--- config.mk ---
export PLATFORM = asap7
export DESIGN_NAME = run_controller_flat
export DESIGN_NICKNAME = d
export VERILOG_FILES = /design/src/rtl/scpu_pkg.sv /design/src/rtl/run_controller_if.sv /design/src/rtl/retire_counter.sv /design/src/rtl/run_controller.sv /design/src/flat_wrapper.sv
export SDC_FILE = /design/constraint.sdc
export NUM_CORES = 1
export LEC_CHECK = 0
export BUFFER_PORTS_ARGS = -buffer_cell BUFx2_ASAP7_75t_R
export CORE_MARGIN = 1
export CORE_UTILIZATION = 30
export CORNER = TC
export CTS_CLUSTER_SIZE = 16
export DETAILED_ROUTE_END_ITERATION = 8
export GPL_ROUTABILITY_DRIVEN = 0
export GPL_TIMING_DRIVEN = 0
export HOLD_SLACK_MARGIN = 12.0
export SLEW_MARGIN = 20
export SYNTH_ARGS = -nofsm -noshare
export SYNTH_HDL_FRONTEND = slang
export SYNTH_SLANG_ARGS = --single-unit
--- constraint.sdc ---
# times in ps, capacitances in fF
create_clock -name clk -period 340 [get_ports clk]
set_input_delay 0 -clock clk [delete_from_list [all_inputs] [get_ports clk]]
set_output_delay 0 -clock clk [all_outputs]
set_load 1 [all_outputs]
--- src/rtl/scpu_pkg.sv ---
// Shared scpu constants: PC width and run-controller FSM state encodings.
// Pure definitions; no latency or flow control involved.
package scpu_pkg;

  localparam int PC_W    = 4;
  localparam int STATE_W = 3;

  localparam logic [STATE_W-1:0] ST_IDLE = 3'd0;
  localparam logic [STATE_W-1:0] ST_RUN  = 3'd1;
  localparam logic [STATE_W-1:0] ST_HALT = 3'd2;
  localparam logic [STATE_W-1:0] ST_STEP = 3'd3;
  localparam logic [STATE_W-1:0] ST_DONE = 3'd4;

endpackage

--- src/rtl/run_controller_if.sv ---
// Run-control bundle: debugger commands and PC/breakpoint in, commit status out.
// Master issues commands and supplies the PC; slave (run_controller) reports status.
interface run_controller_if
  import scpu_pkg::*;
#(
  parameter int CNT_W = 8,
  parameter int PC_W  = scpu_pkg::PC_W
) ();

  logic               start;
  logic               stop;
  logic               step_req;
  logic [PC_W-1:0]    pc_in;
  logic               bp_valid;
  logic [PC_W-1:0]    bp_addr;
  logic               cpu_en;
  logic [STATE_W-1:0] state;
  logic               step_ack;
  logic               bp_hit_flag;
  logic               done;
  logic [CNT_W-1:0]   retired;

  modport master (
    output start, stop, step_req, pc_in, bp_valid, bp_addr,
    input  cpu_en, state, step_ack, bp_hit_flag, done, retired
  );

  modport slave (
    input  start, stop, step_req, pc_in, bp_valid, bp_addr,
    output cpu_en, state, step_ack, bp_hit_flag, done, retired
  );

endinterface

--- src/rtl/retire_counter.sv ---
// Wrapping commit counter; increments on the edge after each enabled cycle.
// No backpressure: en is sampled every cycle.
module retire_counter #(
  parameter int CNT_W = 8
) (
  input  logic             clk,
  input  logic             rst,
  input  logic             en,
  output logic [CNT_W-1:0] count
);

  always_ff @(posedge clk) begin
    if (rst)
      count <= '0;
    else if (en)
      count <= count + CNT_W'(1);
  end

endmodule

--- src/rtl/run_controller.sv ---
// Run/halt/step FSM gating CPU commits; cpu_en is combinational, status registered.
// Breakpoints only with RUN_CTRL_BREAKPOINT_EN defined; commands are single-cycle pulses, never stalled.
module run_controller
  import scpu_pkg::*;
#(
  parameter int CNT_W = 8,
  parameter int PC_W  = scpu_pkg::PC_W
) (
  input logic             clk,
  input logic             rst,
  run_controller_if.slave bus
);

  logic [STATE_W-1:0] state_q;
  logic [STATE_W-1:0] state_d;
  logic               cpu_en;
  logic               prev_en;
  logic               self_loop;
  logic               bp_hit;
  logic               bp_flag_q;
  logic               step_ack_q;
  logic [PC_W-1:0]    pc_prev;
  logic [CNT_W-1:0]   retired;

`ifdef RUN_CTRL_BREAKPOINT_EN
  logic bp_skip;

  // bp_skip lets the instruction we halted on execute once after resuming.
  assign bp_hit = (state_q == ST_RUN) & bus.bp_valid & (bus.pc_in == bus.bp_addr) & ~bp_skip;

  always_ff @(posedge clk) begin
    if (rst) begin
      bp_skip   <= 1'b0;
      bp_flag_q <= 1'b0;
    end else begin
      if (state_q == ST_HALT && state_d == ST_RUN)
        bp_skip <= 1'b1;
      else if (state_q == ST_RUN && cpu_en)
        bp_skip <= 1'b0;

      if (bp_hit)
        bp_flag_q <= 1'b1;
      else if (state_q == ST_HALT && state_d != ST_HALT)
        bp_flag_q <= 1'b0;
    end
  end
`else
  assign bp_hit    = 1'b0;
  assign bp_flag_q = 1'b0;
  wire unused_bp = &{1'b0, bus.bp_valid, bus.bp_addr};
`endif

  // A branch-to-self right after a commit marks the program as finished.
  assign self_loop = (state_q == ST_RUN) & prev_en & (bus.pc_in == pc_prev);
  assign cpu_en    = ((state_q == ST_RUN) & ~bp_hit & ~self_loop) | (state_q == ST_STEP);

  always_comb begin
    state_d = state_q;
    case (state_q)
      ST_IDLE: begin
        if (bus.start && !bus.stop)
          state_d = ST_RUN;
        else if (bus.step_req && !bus.start)
          state_d = ST_STEP;
      end
      ST_RUN: begin
        if (bp_hit || bus.stop)
          state_d = ST_HALT;
        else if (self_loop)
          state_d = ST_DONE;
      end
      ST_HALT: begin
        if (bus.start)
          state_d = ST_RUN;
        else if (bus.step_req)
          state_d = ST_STEP;
      end
      ST_STEP: state_d = ST_HALT;
      ST_DONE: state_d = ST_DONE;
      default: state_d = ST_IDLE;
    endcase
  end

  always_ff @(posedge clk) begin
    if (rst) begin
      state_q    <= ST_IDLE;
      prev_en    <= 1'b0;
      pc_prev    <= '0;
      step_ack_q <= 1'b0;
    end else begin
      state_q    <= state_d;
      prev_en    <= cpu_en;
      step_ack_q <= (state_q == ST_STEP);
      if (cpu_en)
        pc_prev <= bus.pc_in;
    end
  end

  retire_counter #(.CNT_W(CNT_W)) u_retire (
    .clk   (clk),
    .rst   (rst),
    .en    (cpu_en),
    .count (retired)
  );

  assign bus.cpu_en      = cpu_en;
  assign bus.state       = state_q;
  assign bus.step_ack    = step_ack_q;
  assign bus.bp_hit_flag = bp_flag_q;
  assign bus.done        = (state_q == ST_DONE);
  assign bus.retired     = retired;

endmodule
--- src/flat_wrapper.sv ---
// flat-port wrapper written by rule: the top's interface ports become plain ports
module run_controller_flat import scpu_pkg::*;
#(
  parameter int CNT_W = 8,
  parameter int PC_W  = scpu_pkg::PC_W
)
  (clk, rst, bus_start, bus_stop, bus_step_req, bus_pc_in, bus_bp_valid, bus_bp_addr, bus_cpu_en, bus_state, bus_step_ack, bus_bp_hit_flag, bus_done, bus_retired);
  run_controller_if #(.CNT_W(CNT_W), .PC_W(PC_W)) bus_i ();
  input logic clk;
  input logic rst;
  input wire logic [$bits(bus_i.start)-1:0] bus_start;
  input wire logic [$bits(bus_i.stop)-1:0] bus_stop;
  input wire logic [$bits(bus_i.step_req)-1:0] bus_step_req;
  input wire logic [$bits(bus_i.pc_in)-1:0] bus_pc_in;
  input wire logic [$bits(bus_i.bp_valid)-1:0] bus_bp_valid;
  input wire logic [$bits(bus_i.bp_addr)-1:0] bus_bp_addr;
  output wire logic [$bits(bus_i.cpu_en)-1:0] bus_cpu_en;
  output wire logic [$bits(bus_i.state)-1:0] bus_state;
  output wire logic [$bits(bus_i.step_ack)-1:0] bus_step_ack;
  output wire logic [$bits(bus_i.bp_hit_flag)-1:0] bus_bp_hit_flag;
  output wire logic [$bits(bus_i.done)-1:0] bus_done;
  output wire logic [$bits(bus_i.retired)-1:0] bus_retired;
  assign bus_i.start = bus_start;
  assign bus_i.stop = bus_stop;
  assign bus_i.step_req = bus_step_req;
  assign bus_i.pc_in = bus_pc_in;
  assign bus_i.bp_valid = bus_bp_valid;
  assign bus_i.bp_addr = bus_bp_addr;
  assign bus_cpu_en = bus_i.cpu_en;
  assign bus_state = bus_i.state;
  assign bus_step_ack = bus_i.step_ack;
  assign bus_bp_hit_flag = bus_i.bp_hit_flag;
  assign bus_done = bus_i.done;
  assign bus_retired = bus_i.retired;
  run_controller #(.CNT_W(CNT_W), .PC_W(PC_W)) u_core (.clk(clk), .rst(rst), .bus(bus_i));
endmodule
; ---- Word-level counts from Yosys, hierarchy flattened
; Index checks and enable logic that the tools add are counted.
[classes]
n_addsub = 1
n_eq_ne = 8
n_mux = 7
bitwise = 5
reduce_logical = 6
[ops]
columns = op, count
row1 = $mux 3, 6
row2 = $pmux 3 s5, 1
row3 = $add 8x1->8 const B, 1
row4 = $eq 3x2->1 const B, 2
row5 = $eq 4x4->1, 1
row6 = $and 1x1->1, 3
row7 = $eq 3x1->1 const B, 1
row8 = $eq 3x3->1 const B, 1
row9 = $logic_not 3->1, 1
row10 = $ne 3x1->1 const B, 1
row11 = $ne 3x2->1 const B, 1
row12 = $ne 3x3->1 const B, 1
row13 = $reduce_and 3->1, 1
row14 = $logic_and 1x1->1, 2
row15 = $logic_not 1->1, 2
row16 = $not 1->1, 1
row17 = $or 1x1->1, 1
[totals]
ff_bits = 17
input_bits = 14
output_inout_bits = 15
wordCells = 32

; ---- Longest topological paths before layout
; Gate-level depths: netlist of run 1.
[logic_depth]
depth_word = 6
depth_mapped = 6
mapped_depth_nobuf = 5

; ---- Cells and area by module
; From an unflattened synthesis of run 1, not the netlist that was laid out.
[unflattened]
hier_cells = 101
hier_area_um2 = 12.714
[modules_own_cells]
columns = module, n_inst, cells_per_inst, area_per_inst_um2, seq_area_each_um2
row1 = run_controller, 1, 59, 7.203, 2.624
row2 = retire_counter, 1, 42, 5.511, 2.333

; ---- Worst setup path after synthesis of run 1
; Ideal clock, no wire load.
[synth_path]
kind = reg-to-reg
start = register u_core.pc_prev[2]
end = register u_core.u_retire.count[7]
setup_ps = 17.0
arrival_time_ps = 217.1
t_required_ps = 323.0
setup_slack_ps = 105.9
path_stages_with_launch = 6
n_path_buf = 0
synth_period_minus_slack_ps = 234.1
cell_sequence = DFFHQNx1 > OAI22x1 > AOI211x1 > NAND3x1 > AND5x1 > AO21x2
[synth_between]
elab_chain_cells = 5
[synth_rtl]
columns = item, line
row1 = start: declaration, run_controller.sv:22  ; logic [PC_W-1:0] pc_prev;
row2 = start signal: assignment, run_controller.sv:95  ; pc_prev <= bus.pc_in;
row3 = $eq 4x4->1, run_controller.sv:54  ; assign self_loop = (state_q == ST_RUN) & prev_en & (bus.pc_in == pc_prev);
row4 = $and 1x1->1, run_controller.sv:54
row5 = $not 1->1, run_controller.sv:55  ; assign cpu_en = ((state_q == ST_RUN) & ~bp_hit & ~self_loop) | (state_q == ST_STEP);
row6 = $and 1x1->1, run_controller.sv:55
row7 = $or 1x1->1, run_controller.sv:55
row8 = end signal: assignment, retire_counter.sv:16  ; count <= count + CNT_W'(1);
row9 = end: declaration, retire_counter.sv:9  ; output logic [CNT_W-1:0] count
; No other way between the ends.
; A chain may end at the register's enable or synchronous reset.

; ---- Worst setup path after layout of run 1
[layout_path]
start = register u_core.state_q[0], in the netlist u_core.bus.state[0]
end = output bus_cpu_en
[layout_between]
elab_chain_cells = 6
word_cells_on_any_way = 7
cone_classes = eq/ne: 2 / bitwise: 5
[layout_rtl]
columns = item, line
row1 = start: declaration, run_controller.sv:14  ; logic [STATE_W-1:0] state_q;
row2 = start signal: assignment, run_controller.sv:91  ; state_q <= state_d;
row3 = $eq 3x1->1, "run_controller.sv:54, run_controller.sv:55"
row4 = $and 1x1->1 (2 in a row), run_controller.sv:54
row5 = $not 1->1, run_controller.sv:55
row6 = $and 1x1->1, run_controller.sv:55
row7 = $or 1x1->1 (*), run_controller.sv:55
row8 = end: declaration, flat_wrapper.sv:17  ; output wire logic [$bits(bus_i.cpu_en)-1:0] bus_cpu_en;
; Every way passes the cells marked *; elsewhere a longest branch is shown, timed or not.

==> results.json, run 1 <==
{
  "ir_worst_vdd_mv": 2.138,
  "syn_to_final_growth_pct": 30.98,
  "status": "finished, final reports clean",
  "drv_slew": 0,
  "stdcell_area_sq_um": 17.88,
  "io_pins": 29,
  "slew_headroom_pct": 75.19,
  "fp.dieArea_sq_um": 76.46,
  "crit_path_end_kind": "output port",
  "htree_num_levels": 1,
  "fin_crit_sh_pct": 77.51,
  "nNetsFinal": 158,
  "hold_viol_final": 0,
  "holdBufCountCts": 12,
  "routedWlPerCell_microns": 1.340,
  "via_count": 1023,
  "die_w_microns": 8.744,
  "crit_fanout": 10,
  "ys_async_sr_fraction_pct": 0,
  "slowest_stage": "DFFHQNx1",
  "cts_setup_buffers": 0,
  "yosys_most_used_dff": "DFFHQNx1",
  "diodes": 0,
  "max_freq_mhz": 3795,
  "synth_seq_cells": 17,
  "setup_viol": 0,
  "path_class": "reg -> out",
  "grt_max_degree": 11,
  "ys.warnings.count": 1,
  "final_cell_mix": "39 x BUFx2, 17 x INVx1, 17 x DFFHQNx1",
  "dpl_cell_area_sq_um": 16.58,
  "cts_resized": 0,
  "dp_hpwl_microns": 195.6,
  "synth_area_leaders": "DFFHQNx1 36%, OA211x2 6.8%, INVx1 5.4%, NOR2x1 5.1%, NAND2x1 3.8%",
  "dp.cells": 175,
  "dr.pass1.iters": 2,
  "arrival_ps": 264,
  "total_power_uw": 164.1,
  "clk_latency_ps": 45,
  "grt_pass1_vias": 1027,
  "syn_area_per_cell_sq_um": 0.1287,
  "clk_pin_slew_ps": 30,
  "cts_tree": "done",
  "worstHoldPathType": "in -> reg",
  "final_common_cell": "BUFx2",
  "skew_ps": 4.238,
  "path_cells": "BUFx12f -> INVx8 -> AND4x2 -> AO31x2 -> INVx1 -> BUFx2",
  "drc": 0,
  "cp-start-kind": "register",
  "viasPerCell": 5.356,
  "power.leakage_uw": 0.01512,
  "maxCapViolations": 0,
  "cp.required_ps": 340,
  "worst_pin_slew_ps": 79.39,
  "drt_iter0_drc": 13,
  "rows": 24,
  "root_buffer": "BUFx2",
  "cp_top_family": "buffers and inverters",
  "clk_path_buf_depth": 2,
  "power.density_nw_per_um2": 9179,
  "netlist_area_sq_um": 13.65,
  "ant_nets": 0,
  "die_h_microns": 8.744,
  "drt_wl_total_microns": 256,
  "period_needed_ps": 263.5,
  "track_usage_pct": 4.335,
  "synth_cell_types": 33,
  "cts_buffers": 3,
  "port_buffers": 21,
  "start_util_pct": 31.45,
  "core_area_sq_um": 43.39,
  "synth_top_area_share_pct": 36.32,
  "final.setup.tns_ps": 0,
  "rsz0062_at_grt": "no",
  "yosysSeqAreaShare_pct": 36.32,
  "synthCells": 106,
  "grt_first_pass_wirelength_microns": 426,
  "final_layout_size_suffix_gt1_share_pct": 43.36,
  "synth_largest_area_cell": "DFFHQNx1",
  "slowest_delay_ps": 64,
  "critPathBufInv": 4,
  "clock_sinks": 17,
  "overflow": 0,
  "holdWs_ps": 18.06,
  "syn_nets": 120,
  "layoutNonFillerInstCount": 191
}
final timing paths:
| path | cells after the start | to | slack [ps] | from |
|---|---|---|---|---|
| setup / recovery | 6 | bus_cpu_en | 76 | u_core.bus.state[0]$_SDFFE_PP0P_ |
| hold / removal | 5 | u_core.bus.state[1]$_SDFFE_PP0P_ | 18 | bus_step_req |
| setup reg to reg | 5 | u_core.u_retire.count[7]$_SDFFE_PP0P_ | 90 | u_core.pc_prev[2]$_SDFFE_PP0P_ |
| hold reg to reg | 1 | u_core.u_retire.count[5]$_SDFFE_PP0P_ | 59 | u_core.u_retire.count[5]$_SDFFE_PP0P_ |
worst reg2reg max path: stages (launching register included):
cell and delay [ps]:
DFFHQNx1 68, OAI22x1 24, AOI211x1 23, NAND3x1 57, AND5x1 51, AO21x2 18
where the power goes:
group	internal, uW	switching (uW)	total (uW)
sequential	68.1	5.39	73.5
combinational	25.8	23.8	49.6
clock	21.4	19.5	41.0
total	115	48.7	164
metrics by stage:
| step | setup slack (ps) | util, % |
|---|---|---|
| detailed placement | 92.27 | 38.21 |
| CTS | 74.97 | 41.20 |
| floorplan | 105.9 | - |
| finish | 76.47 | 41.20 |
| global placement | 93.90 | 38.21 |
| global route | 66.17 | 41.20 |
cell families after synthesis:
kind of cell / share of synthesized area (%)
xor+xnor: 2.564
buf+inv: 11.32
other cells: 0.3205
flops: 36.32
compound gates: 23.61
simple gates: 25.85
synth_stat cells (2+ instances only):
cell type / count
AND3x1: 5
AND4x2: 2
AO21x1: 5
AO31x2: 2
AOI211x1: 2
AOI21x1: 2
BUFx2: 3
DFFHQNx1: 17
INVx1: 17
NAND2x1: 6
NOR2x1: 8
OA211x2: 8
OAI21x1: 2
OR2x2: 2
OR3x1: 6
OR4x1: 2
layer usage:
metal  vias up  track usage, %  routed length [microns]
M7           -               0                        0
M5           0           1.684                       15
M2         534           8.795                      104
M6           0               0                        0
M3          42           8.499                      120
M4          15           2.198                       15
M1         432               -                        -
sequential cells by signal, indices dropped and copies added, names as in the netlist:
| signal | flops |
|---|---|
| u_core.prev_en | 1 |
| u_core.u_retire.count | 8 |
| u_core.bus.step_ack | 1 |
| u_core.bus.state | 3 |
| u_core.pc_prev | 4 |
layout make-up:
| type | instances | area, sq um |
|---|---|---|
| fillers | 225 | 25.52 |
| multi-input cells | 64 | 7.100 |
| flip-flops and latches | 17 | 4.957 |
| repair buffers | 33 | 2.406 |
| well taps | 48 | 1.400 |
| inverters | 19 | 0.9769 |
| plain buffers | 5 | 0.5686 |
| clock buffers | 4 | 0.4228 |
| tie cells | 1 | 0.04374 |
Note: power is estimated with default switching activity, not from simulation.
==> run 2, diff against run 1 <==
- ABC_AREA: unset -> 1
- clock period: 340 -> 270 ps (I/O delays scaled with it)
==> results.json, run 2 <==
{
  "regMostFlops": "u_core.u_retire.count",
  "final_common_cell": "BUFx2",
  "grt_first_pass_wirelength_microns": 530,
  "port_buffers": 21,
  "hp-start": "bus_pc_in[2]",
  "synth_comb_area_leader": "simple AND/OR/NAND/NOR gates",
  "io_pins": 29,
  "synthSimpleGateAreaFrac_pct": 29.45,
  "wl_m3_microns": 144,
  "routedWlPerCell_microns": 1.249,
  "yosys_most_used_dff": "DFFHQNx1",
  "synth_seq_cells": 17,
  "power.density_nw_per_um2": 13210,
  "crit_fanout": 6,
  "clock_sinks": 17,
  "dpl_cell_area_sq_um": 20.14,
  "via_count": 1211,
  "root_buffer": "BUFx2",
  "synthXorXnorAreaFrac_pct": 11.30,
  "route.m4.wl_microns": 22,
  "start_util_pct": 31.12,
  "synth_top_area_share_pct": 29.11,
  "p_clk_share_pct": 24.5,
  "worst_slack_ps": 9.098,
  "htree_num_levels": 1,
  "dr.pass1.iters": 2,
  "rows": 27,
  "worstHoldPathType": "in -> reg",
  "synth_most_common_cell": "INVx1",
  "power.leakage_uw": 0.01959,
  "ys_async_sr_fraction_pct": 0,
  "clk_path_buf_depth": 2,
  "die_w_microns": 9.534,
  "clk_latency_ps": 46,
  "drv_slew": 0,
  "fp.dieArea_sq_um": 90.90,
  "arrival_ps": 261,
  "m2Wirelength_microns": 121,
  "drt_wl_total_microns": 301,
  "synth_largest_area_cell": "DFFHQNx1",
  "dp_hpwl_microns": 233.2,
  "largest_reg_flops": 8,
  "synth_cell_types": 22,
  "maxCapViolations": 0,
  "switching_share_pct": 33.63,
  "drc": 0,
  "cp-start-kind": "register",
  "p_int_uw": 201.1,
  "diodes": 0,
  "ir_worst_vdd_mv": 3.342,
  "syn_area_per_cell_sq_um": 0.1261,
  "nNetsFinal": 202,
  "crit_path_end_kind": "output port",
  "cp.required_ps": 270,
  "holdWs_ps": 14.06,
  "setup_viol": 0,
  "syn_to_final_growth_pct": 34.68,
  "synth-compound-area-share_pct": 20.89,
  "slew_headroom_pct": 81.61,
  "ant_nets": 0,
  "drt_iter0_drc": 21,
  "max_freq_mhz": 3833,
  "grt_max_degree": 12,
  "seqPwrFrac_pct": 32.6,
  "die_h_microns": 9.534,
  "utilization_pct": 41.91,
  "fin_crit_sh_pct": 96.63,
  "syn_nets": 149,
  "final_cell_mix": "46 x BUFx2, 18 x INVx1, 16 x OAI21x1, 16 x DFFHQNx1, 14 x NAND2x1",
  "synthAdderAreaFrac_pct": 0,
  "track_usage_pct": 4.555,
  "synth_area_leaders": "DFFHQNx1 29%, OAI21x1 11%, AOI21x1 8.9%, XOR2x2 7.5%, NAND2x1 7.2%",
  "rsz0062_at_grt": "yes",
  "synth_commonest_cells": "18 x INVx1, 17 x DFFHQNx1, 16 x OAI21x1",
  "fillCellCount": 285,
  "switchingPower_uw": 101.9,
  "worst_pin_slew_ps": 58.84,
  "synthCells": 135,
  "hold_viol_final": 0,
  "viasPerCell": 5.025,
  "r2r-start": "u_core.bus.state[1]$_SDFFE_PP0P_",
  "core_area_sq_um": 54.72,
  "final.setup.tns_ps": 0,
  "grt_pass1_vias": 1268,
  "overflow": 0,
  "ys.warnings.count": 1,
  "cts_buffers": 3,
  "netlist_area_sq_um": 17.03,
  "path_class": "reg -> out",
  "skew_ps": 4.486,
  "period_needed_ps": 260.9,
  "top_layer_used": "M5",
  "final_layout_size_suffix_gt1_share_pct": 45.99,
  "status": "finished, final reports clean",
  "stdcell_area_sq_um": 22.93,
  "clk_pin_slew_ps": 34,
  "pwr-share-comb_pct": 42.9,
  "pre_cts_ws_ps": 9.538,
  "cp-startpoint": "u_core.bus.state[1]$_SDFFE_PP0P_",
  "cts_tree": "done",
  "yosysSeqAreaShare_pct": 29.11
}
run 2: repair_timing:
item                       CTS  global route
hold buffers                20             0
hold endpoints to repair    17             0
gates resized for setup      1             0
setup endpoints to repair    1            10
setup buffers                2             5
pin swaps                    1             2
run 2: metrics by stage:
stage / instances / total power, uW
3_3_place_gp: 210 / 212.7
5_1_grt: 241 / 314.3
4_1_cts: 236 / 297.6
2_1_floorplan: 135 / 196.9
6_report: 241 / 303.0
3_5_place_dp: 210 / 214.3
run 2: layout make-up:
cell class / count / area, sq um / area share (%)
Multi-Input combinational cell: 91 / 10.50 / 45.77
Sequential cell: 17 / 4.972 / 21.68
Timing Repair Buffer: 48 / 3.660 / 15.96
Tap cell: 54 / 1.575 / 6.866
Inverter: 21 / 0.9769 / 4.259
Clock buffer: 4 / 0.6561 / 2.861
Buffer: 5 / 0.5540 / 2.416
Tie cell: 1 / 0.04374 / 0.1907
run 2: critical path, cell delays in order, from the launching register on:
cell and delay [ps]:
DFFHQNx1 73, NAND2x2 25, NOR2x2 21, NAND2x1 25, NOR3x1 18, OAI21x1 25, BUFx2 26
run 2: kinds of logic after synthesis:
| group | count (synthesis) |
|---|---|
| AND/OR/NAND/NOR | 48 |
| buffers and inverters | 26 |
| other | 1 |
| XOR/XNOR | 12 |
| AO/OA/AOI/OAI | 31 |
| flip-flops | 17 |
run 2: layer usage:
metal,GRT usage (%),vias to the layer above
M1,-,522
M2,9.696,636
M3,8.857,39
M4,1.883,14
M5,1.775,0
M6,0,0
M7,0,-
run 2: path summary, 6_finish.rpt:
check,end,slack (ps),cells past startpoint
hold reg to reg,u_core.u_retire.count[7]$_SDFFE_PP0P_,67,3
hold / removal,u_core.pc_prev[2]$_SDFFE_PP0P_,14,5
setup / recovery,bus_cpu_en,9,6
setup reg to reg,u_core.pc_prev[2]$_SDFFE_PP0P_,14,8
run 2: power by group through the flow:
stage / Combinational, uW / Clock (uW) / Sequential, uW
after floorplan: 95.7 / 0 / 101
after global placement: 111 / 0 / 102
after detailed placement: 112 / 0 / 102
after CTS: 122 / 76.3 / 98.9
after global routing: 137 / 78.1 / 99.6
final: 130 / 74.2 / 98.9
